## src/rtl/mdu_ctrl.sv

```systemverilog
// Iterative MIPS multiply/divide unit owning HI/LO: shift-add multiplier, restoring divider, one bit per cycle.
// Optional build macro MDU_ZERO_SKIP_EN: trivial operands (zero multiply operand, zero divisor) bypass CALC.
module mdu_ctrl #(
  parameter int WIDTH = 32
) (
  input  logic             clk,
  input  logic             reset,
  input  logic             start,
  input  logic [1:0]       op,
  input  logic [WIDTH-1:0] rs_data,
  input  logic [WIDTH-1:0] rt_data,
  input  logic             mt_hi,
  input  logic             mt_lo,
  input  logic             mf_req,
  input  logic             flush,
  output logic             busy,
  output logic             stall_req,
  output logic             done,
  output logic [WIDTH-1:0] hi,
  output logic [WIDTH-1:0] lo
);

  localparam int CW = $clog2(WIDTH);

  typedef enum logic [1:0] {
    S_IDLE = 2'd0,
    S_PREP = 2'd1,
    S_CALC = 2'd2,
    S_FIX  = 2'd3
  } state_t;

  state_t             state_r, state_s;
  logic [1:0]         op_r;
  logic [WIDTH-1:0]   a_r, b_r, acc_r, q_r, hi_r, lo_r;
  logic [CW-1:0]      cnt_r;
  logic               neg_q_r, neg_r_r, zero_mul_r, div_zero_r, done_r;
  logic               is_div_s, is_signed_s;
  logic [WIDTH:0]     mul_sum_s, div_shift_s, div_diff_s;
  logic [2*WIDTH-1:0] prod_s;
  logic [WIDTH-1:0]   quot_s, rem_s, res_hi_s, res_lo_s;

  function automatic logic [WIDTH-1:0] abs_val(input logic [WIDTH-1:0] v, input logic sgn);
    if (sgn && v[WIDTH-1]) begin
      abs_val = {WIDTH{1'b0}} - v;
    end else begin
      abs_val = v;
    end
  endfunction

  assign is_div_s    = op_r[1];
  assign is_signed_s = ~op_r[0];

  // State register
  always_ff @(posedge clk or posedge reset) begin
    if (reset) begin
      state_r <= S_IDLE;
    end else begin
      state_r <= state_s;
    end
  end

  // Next-state logic; flush wins everywhere, including over start in IDLE
  always_comb begin
    state_s = state_r;
    case (state_r)
      S_IDLE: begin
        if (!flush && start) state_s = S_PREP;
        else                 state_s = S_IDLE;
      end
      S_PREP: begin
        if (flush) begin
          state_s = S_IDLE;
        end else begin
`ifdef MDU_ZERO_SKIP_EN
          if ((b_r == {WIDTH{1'b0}}) || (!is_div_s && (a_r == {WIDTH{1'b0}}))) state_s = S_FIX;
          else                                                                  state_s = S_CALC;
`else
          state_s = S_CALC;
`endif
        end
      end
      S_CALC: begin
        if (flush)                          state_s = S_IDLE;
        else if (cnt_r == CW'(WIDTH - 1))   state_s = S_FIX;
        else                                state_s = S_CALC;
      end
      S_FIX:   state_s = S_IDLE;
      default: state_s = S_IDLE;
    endcase
  end

  // Handshake outputs decoded from the state register
  always_comb begin
    busy      = (state_r != S_IDLE);
    stall_req = (state_r != S_IDLE) & (start | mf_req | mt_hi | mt_lo);
  end

  // Per-iteration datapath and final sign correction
  always_comb begin
    mul_sum_s   = {1'b0, acc_r} + (q_r[0] ? {1'b0, b_r} : {(WIDTH+1){1'b0}});
    div_shift_s = {acc_r, q_r[WIDTH-1]};
    div_diff_s  = div_shift_s - {1'b0, b_r};
    prod_s      = neg_q_r ? ({(2*WIDTH){1'b0}} - {acc_r, q_r}) : {acc_r, q_r};
    quot_s      = neg_q_r ? ({WIDTH{1'b0}} - q_r) : q_r;
    rem_s       = neg_r_r ? ({WIDTH{1'b0}} - acc_r) : acc_r;
    if (is_div_s) begin
      if (div_zero_r) begin
        res_hi_s = a_r;
        res_lo_s = {WIDTH{1'b1}};
      end else begin
        res_hi_s = rem_s;
        res_lo_s = quot_s;
      end
    end else begin
      if (zero_mul_r) begin
        res_hi_s = {WIDTH{1'b0}};
        res_lo_s = {WIDTH{1'b0}};
      end else begin
        res_hi_s = prod_s[2*WIDTH-1:WIDTH];
        res_lo_s = prod_s[WIDTH-1:0];
      end
    end
  end

  // Operand capture, iteration registers and HI/LO
  always_ff @(posedge clk or posedge reset) begin
    if (reset) begin
      op_r       <= 2'd0;
      a_r        <= {WIDTH{1'b0}};
      b_r        <= {WIDTH{1'b0}};
      acc_r      <= {WIDTH{1'b0}};
      q_r        <= {WIDTH{1'b0}};
      cnt_r      <= {CW{1'b0}};
      neg_q_r    <= 1'b0;
      neg_r_r    <= 1'b0;
      zero_mul_r <= 1'b0;
      div_zero_r <= 1'b0;
      hi_r       <= {WIDTH{1'b0}};
      lo_r       <= {WIDTH{1'b0}};
      done_r     <= 1'b0;
    end else begin
      done_r <= 1'b0;
      case (state_r)
        S_IDLE: begin
          if (!flush && start) begin
            op_r <= op;
            a_r  <= rs_data;
            b_r  <= rt_data;
          end
          if (mt_hi) hi_r <= rt_data;
          if (mt_lo) lo_r <= rt_data;
        end
        S_PREP: begin
          acc_r      <= {WIDTH{1'b0}};
          cnt_r      <= {CW{1'b0}};
          q_r        <= abs_val(a_r, is_signed_s);
          b_r        <= abs_val(b_r, is_signed_s);
          neg_q_r    <= is_signed_s & (a_r[WIDTH-1] ^ b_r[WIDTH-1]);
          neg_r_r    <= is_signed_s & a_r[WIDTH-1];
          zero_mul_r <= (a_r == {WIDTH{1'b0}}) || (b_r == {WIDTH{1'b0}});
          div_zero_r <= (b_r == {WIDTH{1'b0}});
        end
        S_CALC: begin
          cnt_r <= cnt_r + CW'(1);
          if (is_div_s) begin
            if (!div_diff_s[WIDTH]) begin
              acc_r <= div_diff_s[WIDTH-1:0];
              q_r   <= {q_r[WIDTH-2:0], 1'b1};
            end else begin
              acc_r <= div_shift_s[WIDTH-1:0];
              q_r   <= {q_r[WIDTH-2:0], 1'b0};
            end
          end else begin
            acc_r <= mul_sum_s[WIDTH:1];
            q_r   <= {mul_sum_s[0], q_r[WIDTH-1:1]};
          end
        end
        S_FIX: begin
          if (!flush) begin
            hi_r   <= res_hi_s;
            lo_r   <= res_lo_s;
            done_r <= 1'b1;
          end
        end
        default: begin
          done_r <= 1'b0;
        end
      endcase
    end
  end

  assign done = done_r;
  assign hi   = hi_r;
  assign lo   = lo_r;

endmodule
```

## config.mk

```make
export PLATFORM = ihp-sg13g2
export DESIGN_NAME = mdu_ctrl
export DESIGN_NICKNAME = d
export VERILOG_FILES = /design/src/rtl/mdu_ctrl.sv
export SDC_FILE = /design/constraint.sdc
export NUM_CORES = 1
export LEC_CHECK = 0
export BUFFER_PORTS_ARGS = -buffer_cell sg13g2_buf_2
export CORE_ASPECT_RATIO = 0.5
export CORE_UTILIZATION = 25
export CTS_BUF_LIST = sg13g2_buf_8
export CTS_CLUSTER_DIAMETER = 150
export DETAILED_ROUTE_END_ITERATION = 16
export PLACE_DENSITY = 0.36
export SYNTH_ARGS = -nofsm -noshare
export SYNTH_HDL_FRONTEND = slang
export SYNTH_SLANG_ARGS = --single-unit
```

## constraint.sdc

```tcl
create_clock -name clk -period 6.1 [get_ports clk]
set_input_delay 0.915 -clock clk [delete_from_list [all_inputs] [get_ports clk]]
set_output_delay 0.915 -clock clk [all_outputs]
set_load 0.03 [all_outputs]
```

==> reports/metrics.csv, run 1 <==
stage;metric;value;unit
run_status;outcome;complete, no violations;
layout;final_common_cell;o21ai_1;
hold_path;min_path_cells;2;
run;maxCapViolations;0;
clock_network;cts_setup_buffers;0;
layout;area_growth;3.441;%
die;initial_utilization;25.38;%
setup_path;worstRegToRegCells;17;
die;pin_count;140;
pwr;p_comb_share;48.8;%
setup_path;crit_required;6.29;ns
pwr;clock_power_share;12.0;%
synthesis;postSynthAreaPerCell;12.70;um2
clock_network;post_cts_resized;0;
setup_path;start_kind;flop;
synthesis;ys.flop_type;dfrbpq_1;
route;drt_pass1_iterations;5;
route;ant_nets;0;
layout;post-route-util;26.25;%
clock_network;clkTransAtPathRegs;0.04;ns
route;drt-wirelength-per-cell;39.66;um
route;wirelength;107.5;mm
synthesis;netlist_area;33010;um2
die;die_area;160200;um2
setup_path;crit_fanout;8;
die;die_w;548.9;um
clock_network;cts_root_buf;buf_8;
sta;finalCritPeriodShare;57.52;%
sta;final.setup.tns;0;ns
layout;fillers;9241;
pwr;p_switching;2.902;mW
pwr;ir_drop;0.003968;V
global_route;grt_pass1_wl;153.0;mm
sta;worst-slew-pin-transition;0.6705;ns
die;core-area;130100;um2
pwr;power.internal;3.969;mW
clock_network;cts_buffer_depth;3;
clock_network;cts_max_level;2;
die;die_height;291.9;um
pwr;power_density;201.4;nW/um2
place;place_hpwl;88.13;mm
synthesis;yosysUniqueCellTypes;39;
route;drt_iter0_drc;916;
global_route;grt_start_max_net_pins;9;
place;dp.cells;2678;
global_route;antenna_found_initial;0;
sta;skew;0.02702;ns
pwr;p_leak;6074;nW
sta;drv_fanout;0;
clock_network;hold_buffers;0;
die;tapcell.inserted;0;
setup_path;critPathKind;flop to flop;
sta;fin_crit;3.509;ns
global_route;grt_pass1_vias;18590;
setup_path;crit_path_end_kind;flop;
synthesis;syn_inst;2599;
sta;hold_viol;0;
route;drc;0;
layout;nets;2784;
place;port_buffers;139;
route;vias_per_cell;6.635;
layout;antennaDiodeCount;0;
synthesis;seq_area_frac_synth;30.58;%
hold_path;hp-class;flop to flop;
synthesis;ys_warn_count;1;
clock_network;cts_sinks;206;
route;num_vias;17990;
clock_network;numCtsBuffers;31;
layout;mostFrequentLayoutCells;o21ai_1 (425), nand2_1 (406), buf_1 (293);
sta;slew_violations;0;
clock_network;clkLatencyLatePin;0.31;ns
place;place.gp.congestion;0.4806;
setup_path;cp.arrival;3.70;ns
sta;relSlewSlack;73.26;%
sta;max_freq;0.2850;GHz
synthesis;synthesis.nets;2672;
global_route;grt_overflow;0;
clock_network;tritoncts;done;
synthesis;ys_seq_elements;206;
sta;rsz0062_at_grt;no;
layout;instances_no_fill;2712;
sta;finalSetupViolations;0;
global_route;track_usage;8.464;%
pwr;seq_power_share;39.2;%
layout;drive_gt1_share;7.670;%
die;num_rows;67;
pwr;switching_share;42.20;%
-- registers in the layout (all words and copies together), names as in the netlist --
name and flops:
lo 32, done 1, hi 32, a_r 32, zero_mul_r 1, neg_r_r 1, state_r 2, acc_r 32
neg_q_r 1, b_r 32, q_r 32, op_r 2, cnt_r 5, div_zero_r 1
-- synth_stat cells (12+ instances only) --
cell        n  area (um2)
nor2b_1    41       372.0
or2_1      29       263.1
o21ai_1   425        3856
nor3_1     70       635.0
nand4_1    20       217.7
nand2b_1   46       417.3
nand2_1   406        2947
a21o_1     30       381.0
mux2_1     48       870.9
xor2_1     65       943.5
a221oi_1   34       493.5
nand3_1    80       725.8
and2_1     30       272.2
xnor2_1   162        2351
a21oi_1   106       961.6
nor4_1     21       228.6
dfrbpq_1  206       10090
nor2_1    144        1045
a22oi_1   118        1280
or3_1      14       177.8
buf_4      27       391.9
inv_1      81       440.9
buf_1     268        1945
buf_2      51       462.7
or4_1      12       174.2
-- power by group through the flow --
stage / clock [mW] / combinational, mW / sequential [mW]
2_1_floorplan: 0 / 2.72 / 2.48
3_3_place_gp: 0 / 3.38 / 2.73
3_5_place_dp: 0 / 3.33 / 2.73
4_1_cts: 0.822 / 3.35 / 2.71
5_1_grt: 0.870 / 3.72 / 2.76
6_report: 0.822 / 3.36 / 2.70
-- cells by family after synthesis --
kind of cell / Yosys count / synth area share [%]
compound gates: 716 / 21.26
xor+xnor: 227 / 9.984
buf+inv: 438 / 10.64
flops: 206 / 30.58
mux: 48 / 2.639
simple gates: 964 / 24.90
-- worst max-delay path: stages (launching register included) --
cell      delay (ns)
dfrbpq_1        0.28
buf_1           0.29
buf_1           0.24
nand2_1         0.12
xnor2_1         0.20
and3_1          0.14
nand4_1         0.05
nand3_1         0.20
a22oi_1         0.38
a221oi_1        0.22
o21ai_1         0.21
nand3_1         0.23
nand4_1         0.10
nand4_1         0.18
o21ai_1         0.14
nand2b_1        0.14
a221oi_1        0.18
o21ai_1         0.09
-- layout make-up --
| type | instances | area (um2) | area share (%) |
|---|---|---|---|
| Timing Repair Buffer | 434 | 3406 | 9.974 |
| Clock buffer | 33 | 778.4 | 2.280 |
| Clock inverter | 1 | 7.258 | 0.02126 |
| Sequential cell | 206 | 10090 | 29.56 |
| Multi-Input combinational cell | 1955 | 19410 | 56.83 |
| Inverter | 83 | 455.4 | 1.334 |
-- path summary, 6_finish.rpt --
check	startpoint	endpoint	slack, ns
max	q_r[0]	acc_r[31]	2.59
min	lo[5]	lo[5]	0.28
max reg2reg	q_r[0]	acc_r[31]	2.59
min reg2reg	lo[5]	lo[5]	0.28
max in group asynchronous	reset	lo[6]	3.75
min in group asynchronous	reset	a_r[22]	1.06
-- per-layer routing --
layer,GRT usage [%],vias up,wire (um)
Metal1,-,9137,-
Metal2,18.24,8572,51040
Metal3,15.72,279,54870
Metal4,0.03922,6,1622
Metal5,0,-,18
-- through the flow --
step / hold slack (ns) / total power [mW] / area, um2 / worst slack, ns
floorplan: 0.2757 / 5.198 / 33010 / 1.486
global placement: 0.2764 / 6.101 / 33360 / 2.581
detailed placement: 0.2783 / 6.060 / 33360 / 2.600
CTS: 0.2883 / 6.883 / 34140 / 2.581
global route: 0.3024 / 7.353 / 34140 / 2.198
finish: 0.2817 / 6.877 / 34140 / 2.591
No activity file was read; power rests on OpenSTA's default activity.
==> run 2, diff against run 1 <==
--- a/config.mk
+++ b/config.mk
@@ -5,13 +5,14 @@
 export SDC_FILE = /design/constraint.sdc
 export NUM_CORES = 1
 export LEC_CHECK = 0
+export ABC_AREA = 1
 export BUFFER_PORTS_ARGS = -buffer_cell sg13g2_buf_2
 export CORE_ASPECT_RATIO = 0.5
 export CORE_UTILIZATION = 25
 export CTS_BUF_LIST = sg13g2_buf_8
 export CTS_CLUSTER_DIAMETER = 150
 export DETAILED_ROUTE_END_ITERATION = 16
-export PLACE_DENSITY = 0.36
+export PLACE_DENSITY = 0.38
 export SYNTH_ARGS = -nofsm -noshare
 export SYNTH_HDL_FRONTEND = slang
 export SYNTH_SLANG_ARGS = --single-unit
==> constraint.sdc (replaced) <==
create_clock -name clk -period 2.89 [get_ports clk]
set_input_delay 0.4335 -clock clk [delete_from_list [all_inputs] [get_ports clk]]
set_output_delay 0.4335 -clock clk [all_outputs]
set_load 0.03 [all_outputs]
==> reports/metrics.csv, run 2 <==
stage;metric;value;unit;change
run_status;outcome;finished, violations left;;
run_status;violations;setup timing;;
setup_path;cp.arrival;3.70;ns;about the same
synthesis;postSynthAreaPerCell;12.55;um2;-1.2%
place;place_hpwl;82.32;mm;-6.6%
setup_path;critPathKind;flop to flop;;
pwr;p_leak;5564;nW;-8.4%
pwr;power_density;368.0;nW/um2;+83%
global_route;track_usage;8.548;%;+0.085 points
synthesis;ys_warn_count;1;;unchanged
sta;skew;0.02520;ns;-0.001822 ns
setup_path;cp_slowest_cell;dfrbpq_2;;
global_route;grt_overflow;0;;unchanged
place;pre_cts_slack;-0.5260;ns;-3.126 ns
route;drt_iter0_drc;989;;+8.0%
die;die_height;286.8;um;-1.8%
run;maxCapViolations;0;;unchanged
sta;layout_setup_ws;-0.6198;ns;-3.211 ns
route;top_layer;Metal5;;
pwr;ir_drop;0.01029;V;+160%
clock_network;clkTransAtPathRegs;0.04;ns;about the same
setup_path;start_kind;flop;;
clock_network;cts_root_buf;buf_8;;
sta;drv_fanout;0;;unchanged
sta;max_freq;0.2849;GHz;about the same
synthesis;yosysUniqueCellTypes;38;;-2.6%
die;tapcell.inserted;0;;unchanged
synthesis;yosysTopAreaCell;dfrbpq_1;;
global_route;antenna_found_initial;0;;unchanged
sta;rsz0062_at_grt;yes;;
layout;antennaDiodeCount;0;;unchanged
synthesis;seq_area_frac_synth;31.85;%;+1.3 points
global_route;grt_start_max_net_pins;9;;unchanged
sta;relSlewSlack;76.77;%;+3.5 points
die;pin_count;140;;unchanged
sta;worst-slew-pin-transition;0.5826;ns;-0.08794 ns
global_route;grt_pass1_vias;20060;;+7.9%
route;drt-metal2-wl;49.62;mm;-2.8%
sta;hold_viol;0;;unchanged
layout;regArea;10110;um2;+0.14%
setup_path;crit_required;3.08;ns;-3.21 ns
sta;slew_violations;0;;unchanged
route;drt_pass1_iterations;6;;+1
route;num_vias;19570;;+8.8%
place;port_buffers;139;;unchanged
die;die_area;154400;um2;-3.6%
layout;multi_input_comb_area;17320;um2;-11%
sta;finalCritPeriodShare;121.4;%;+64 points
synthesis;syn_inst;2526;;-2.8%
layout;drive_gt1_share;17.16;%;+9.5 points
route;drt-wirelength-per-cell;30.74;um;-22%
route;drc;0;;unchanged
route;wl_metal4;2.526;mm;+56%
synthesis;synthesis.nets;2599;;-2.7%
synthesis;synth_top_area_share;31.85;%;+1.3 points
clock_network;clkLatencyLatePin;0.31;ns;about the same
setup_path;crit_fanout;5;;-3
synthesis;ys.flop_type;dfrbpq_1;;
global_route;grt_pass1_wl;151.5;mm;-0.97%
synthesis;ys_seq_elements;206;;unchanged
sta;final.setup.tns;-30.64;ns;-30.64 ns
clock_network;cts_buffer_depth;3;;unchanged
hold_path;hp-class;input port to flop;;
die;die_w;538.5;um;-1.9%
sta;fin_crit;3.510;ns;+0.001119 ns
die;num_rows;66;;-1.5%
setup_path;cpMostUsedCell;buf_1;;
sta;finalSetupViolations;79;;+79
die;core-area;125500;um2;-3.5%
synthesis;netlist_area;31690;um2;-4.0%
route;vias_per_cell;5.783;;-13%
clock_network;tritoncts;done;;
clock_network;cts_sinks;206;;unchanged
synthesis;synth_area_leaders;dfrbpq_1 (32%), a21oi_1 (8.9%), o21ai_1 (7.7%);;
layout;fillers;8820;;-4.6%
layout;nets;3457;;+24%
synthesis;yosys-top-cells-count;nand2_1 (313), a21oi_1 (312), o21ai_1 (269);;
route;ant_nets;0;;unchanged
route;wirelength;104.1;mm;-3.2%
synthesis;synth_most_common_cell;nand2_1;;
route;dr_wl_metal3;51.85;mm;-5.5%
clock_network;numCtsBuffers;31;;unchanged
place;place.gp.congestion;0.4611;;-4.1%
layout;final_common_cell;buf_1;;
clock_network;cts_max_level;2;;unchanged
layout;mostFrequentLayoutCells;buf_1 (836), a21oi_1 (270), o21ai_1 (269);;
layout;area_growth;21.17;%;
setup_path;critical-path-max-stage-delay;0.20;ns;-0.18 ns
die;initial_utilization;25.25;%;-0.12 points
setup_path;crit_path_end_kind;flop;;
## run 2: changes by cell type in the layout (fill, tap and decap cells not counted), sizes merged, moves of 46 or more
cell | previous run | this run
xnor2 | 162 | 66
a21oi | 109 | 334
mux2 | 48 | 2
buf | 467 | 1067
nand3 | 80 | 184
inv | 84 | 301
xor2 | 65 | 7
nor2 | 148 | 262
o21ai | 425 | 269
## run 2: cell type report
type	count	area share, %
clock buffer	33	2.027
clock inverter	1	0.01890
inverter	300	4.768
multi-input combinational	1811	45.10
sequential	206	26.32
timing repair buffer	1034	21.77
## run 2: layer usage
layer / vias up / track usage (%)
Metal1: 10220 / -
Metal2: 8952 / 18.57
Metal3: 398 / 15.66
Metal4: 8 / 0.1573
Metal5: - / 0
## run 2: timing repair
item,CTS,global route
hold buffers,0,0
setup buffers,351,97
resized for setup,18,147
endpoints found under the setup margin,76,89
pin swaps,21,108
## run 2: where the power goes
part           switching [mW]  total, mW  internal [mW]
Combinational            4.41       7.15           2.74
Clock                   0.865       1.71          0.844
Sequential              0.513       5.27           4.76
Total                    5.78       14.1           8.34
## run 2: critical path: cells and delay by family (launching register included)
family	cells	cell delay, ns
buf+inv	34	2.29
compound gates	3	0.31
flops	1	0.20
simple gates	8	0.55
## run 2: through the flow
| step | hold WS (ns) | std cells | power (mW) | utilization [%] | cell area [um2] |
|---|---|---|---|---|---|
| floorplan | 0.2714 | 2526 | 9.751 | - | 31790 |
| global placement | 0.2801 | 2981 | 11.64 | 27.09 | 34000 |
| detailed placement | 0.2886 | 2981 | 11.60 | 27.09 | 34000 |
| CTS | 0.2203 | 3366 | 13.59 | 29.84 | 37450 |
| global route | 0.2261 | 3385 | 15.10 | 30.60 | 38400 |
| finish | 0.2682 | 3385 | 14.13 | 30.60 | 38400 |
## run 2: worst paths after layout
| path | slack (ns) | endpoint | start | cells after the start |
|---|---|---|---|---|
| setup reg to reg | -0.62 | acc_r[3] | q_r[0] | 45 |
| hold reg to reg | 0.30 | cnt_r[4] | cnt_r[4] | 1 |
| max in group asynchronous | 1.59 | acc_r[20] | reset | 5 |
| min in group asynchronous | 0.50 | q_r[22] | reset | 2 |
| setup / recovery | -0.62 | acc_r[3] | q_r[0] | 45 |
| hold / removal | 0.27 | state_r[1] | flush | 2 |
## run 2: kinds of logic (layout without fill, tap and decap cells)
family                 count (synthesis)  after routing  share of synthesized area, %
AND/OR/NAND/NOR                      983            983                         26.29
flip-flops                           206            206                         31.85
XOR/XNOR                              73             73                         3.344
multiplexers                           2              2                        0.1145
AO/OA/AOI/OAI                        753            753                         23.06
buffers and inverters                509           1368                         15.34
==> run 3, diff against run 2 <==
--- a/config.mk
+++ b/config.mk
@@ -12,7 +12,8 @@
 export CTS_BUF_LIST = sg13g2_buf_8
 export CTS_CLUSTER_DIAMETER = 150
 export DETAILED_ROUTE_END_ITERATION = 16
-export PLACE_DENSITY = 0.38
+export PLACE_DENSITY = 0.42
+export SKIP_LAST_GASP = 1
 export SYNTH_ARGS = -nofsm -noshare
 export SYNTH_HDL_FRONTEND = slang
 export SYNTH_SLANG_ARGS = --single-unit
==> reports/metrics.csv, run 3 (same netlist as run 2, synthesis figures left out) <==
stage;metric;value;unit;change
run_status;outcome;finished, violations left;;
run_status;violations;setup timing;;
die;num_rows;66;;unchanged
clock_network;cts_buffer_depth;3;;unchanged
pwr;ir_drop;0.006534;V;-37%
sta;relSlewSlack;69.58;%;-7.2 points
sta;hold_viol;0;;unchanged
setup_path;cpMostUsedCell;nor2_2;;
die;tapcell.inserted;0;;unchanged
hold_path;min_path_cells;2;;unchanged
clock_network;cts_root_buf;buf_8;;
die;die_area;154400;um2;unchanged
setup_path;crit_required;3.06;ns;-0.02 ns
clock_network;cts_max_level;2;;unchanged
route;ant_nets;0;;unchanged
setup_path;critPathKind;flop to flop;;
layout;area_growth;20.19;%;
sta;layout_setup_ws;-0.8281;ns;-0.2084 ns
route;drc;0;;unchanged
place;pre_cts_slack;-0.6311;ns;-0.1051 ns
global_route;track_usage;8.403;%;-0.14 points
sta;finalCritPeriodShare;128.7;%;+7.2 points
setup_path;critical-path-max-stage-delay;0.21;ns;about the same
sta;skew;0.02375;ns;-0.001453 ns
route;num_vias;19510;;-0.35%
layout;fillers;8791;;-0.33%
clock_network;tritoncts;done;;
pwr;clock_power_share;12.1;%;about the same
clock_network;numCtsBuffers;31;;unchanged
route;drt_pass1_iterations;4;;-2
sta;worst-slew-pin-transition;0.7627;ns;+0.1802 ns
route;drt_iter0_drc;1025;;+3.6%
route;drt-wirelength-per-cell;30.38;um;-1.2%
setup_path;cp_slowest_cell;dfrbpq_2;;
pwr;p_comb_share;50.3;%;-0.3 points
die;pin_count;140;;unchanged
pwr;power.internal;8.347;mW;about the same
global_route;grt_start_max_net_pins;9;;unchanged
run;maxCapViolations;0;;unchanged
hold_path;hp-class;input port to flop;;
layout;regArea;10100;um2;about the same
layout;final_common_cell;buf_1;;
setup_path;start_kind;flop;;
die;initial_utilization;25.25;%;unchanged
die;core-area;125500;um2;unchanged
place;port_buffers;139;;unchanged
clock_network;clkLatencyLatePin;0.31;ns;about the same
sta;final.setup.tns;-36.66;ns;-6.026 ns
sta;finalSetupViolations;82;;+3.8%
pwr;p_leak;5592;nW;+0.51%
place;place_hpwl;80.10;mm;-2.7%
sta;fin_crit;3.718;ns;+0.2084 ns
global_route;grt_pass1_vias;20020;;-0.22%
pwr;switching_share;40.30;%;-0.63 points
route;wirelength;101.6;mm;-2.4%
sta;rsz0062_at_grt;yes;;
setup_path;cp.arrival;3.88;ns;+0.18 ns
pwr;p_switching;5.639;mW;-2.5%
route;vias_per_cell;5.833;;+0.87%
global_route;grt_overflow;0;;unchanged
sta;drv_fanout;0;;unchanged
die;die_w;538.5;um;unchanged
clock_network;cts_sinks;206;;unchanged
setup_path;crit_path_end_kind;flop;;
setup_path;crit_fanout;4;;-1
die;die_height;286.8;um;unchanged
place;place.gp.congestion;0.4800;;+4.1%
layout;nets;3415;;-1.2%
pwr;seq_power_share;37.5;%;+0.2 points
clock_network;hold_buffers;0;;unchanged
setup_path;worstRegToRegCells;42;;-6.7%
clock_network;clkTransAtPathRegs;0.03;ns;about the same
global_route;grt_pass1_wl;149.3;mm;-1.5%
global_route;antenna_found_initial;0;;unchanged
sta;slew_violations;0;;unchanged
layout;mostFrequentLayoutCells;buf_1 (794), a21oi_1 (275), o21ai_1 (269);;
layout;drive_gt1_share;16.81;%;-0.35 points
pwr;power_density;367.4;nW/um2;-0.17%
layout;multi_input_comb_area;17250;um2;-0.37%
sta;max_freq;0.2690;GHz;-5.6%
-- run 3: cell count changes in the layout (fill, tap and decap cells not counted), sizes merged --
| cell | change |
|---|---|
| buf | -42 |
| antennanp | +1 |
-- run 3: per-layer routing --
metal | routed length (um) | vias up | global-route usage, % | share of wire (%)
Metal5 | 95 | - | 0.02633 | 0.094
Metal1 | - | 10130 | - | -
Metal2 | 49110 | 8944 | 18.70 | 48
Metal4 | 3342 | 4 | 0.3093 | 3.3
Metal3 | 49040 | 431 | 14.89 | 48
-- run 3: path summary, 6_finish.rpt --
| kind | start | to | slack (ns) |
|---|---|---|---|
| max | q_r[0] | hi[21] | -0.83 |
| min | flush | state_r[1] | 0.29 |
| max reg2reg | q_r[0] | hi[21] | -0.83 |
| min reg2reg | lo[27] | lo[27] | 0.29 |
| max in group asynchronous | reset | acc_r[19] | 1.56 |
| min in group asynchronous | reset | lo[29] | 0.46 |
-- run 3: timing repair --
| action | CTS | global route |
|---|---|---|
| gates cloned | 0 | 0 |
| resized for setup | 20 | 145 |
| endpoints found under the setup margin | 79 | 93 |
| pin swaps | 13 | 117 |
| setup buffers | 372 | 118 |
-- run 3: layout make-up --
type / count / share of cell area [%]
Inverter: 300 / 4.811
Clock inverter: 1 / 0.01905
Antenna cell: 1 / 0.01429
Sequential cell: 206 / 26.52
Multi-Input combinational cell: 1811 / 45.30
Clock buffer: 33 / 2.044
Timing Repair Buffer: 992 / 21.29
-- run 3: power groups by stage --
stage	clock [mW]	combinational, mW	sequential (mW)
global route	1.81	7.82	5.32
CTS	1.71	6.43	5.25
floorplan	0	4.60	5.15
finish	1.70	7.04	5.25
detailed placement	0	6.14	5.29
global placement	0	6.15	5.28
-- run 3: critical path: cells and delay by family, from the launching register on --
family	cells	cell delay, ns
and+or+nand+nor	29	2.39
buffers and inverters	9	0.62
AOI/OAI and AO/OA	3	0.25
DFF	1	0.21
xor gates and xnor gates	1	0.11
-- run 3: stage by stage --
stage / utilization (%) / cell area (um2) / power (mW) / instances / hold slack, ns
2_1_floorplan: - / 31790 / 9.751 / 2526 / 0.2714
3_3_place_gp: 27.08 / 33980 / 11.43 / 2986 / 0.2832
3_5_place_dp: 27.08 / 33980 / 11.43 / 2986 / 0.2867
4_1_cts: 29.94 / 37570 / 13.39 / 3392 / 0.2454
5_1_grt: 30.35 / 38080 / 14.95 / 3343 / 0.2447
6_report: 30.35 / 38090 / 13.99 / 3344 / 0.2894
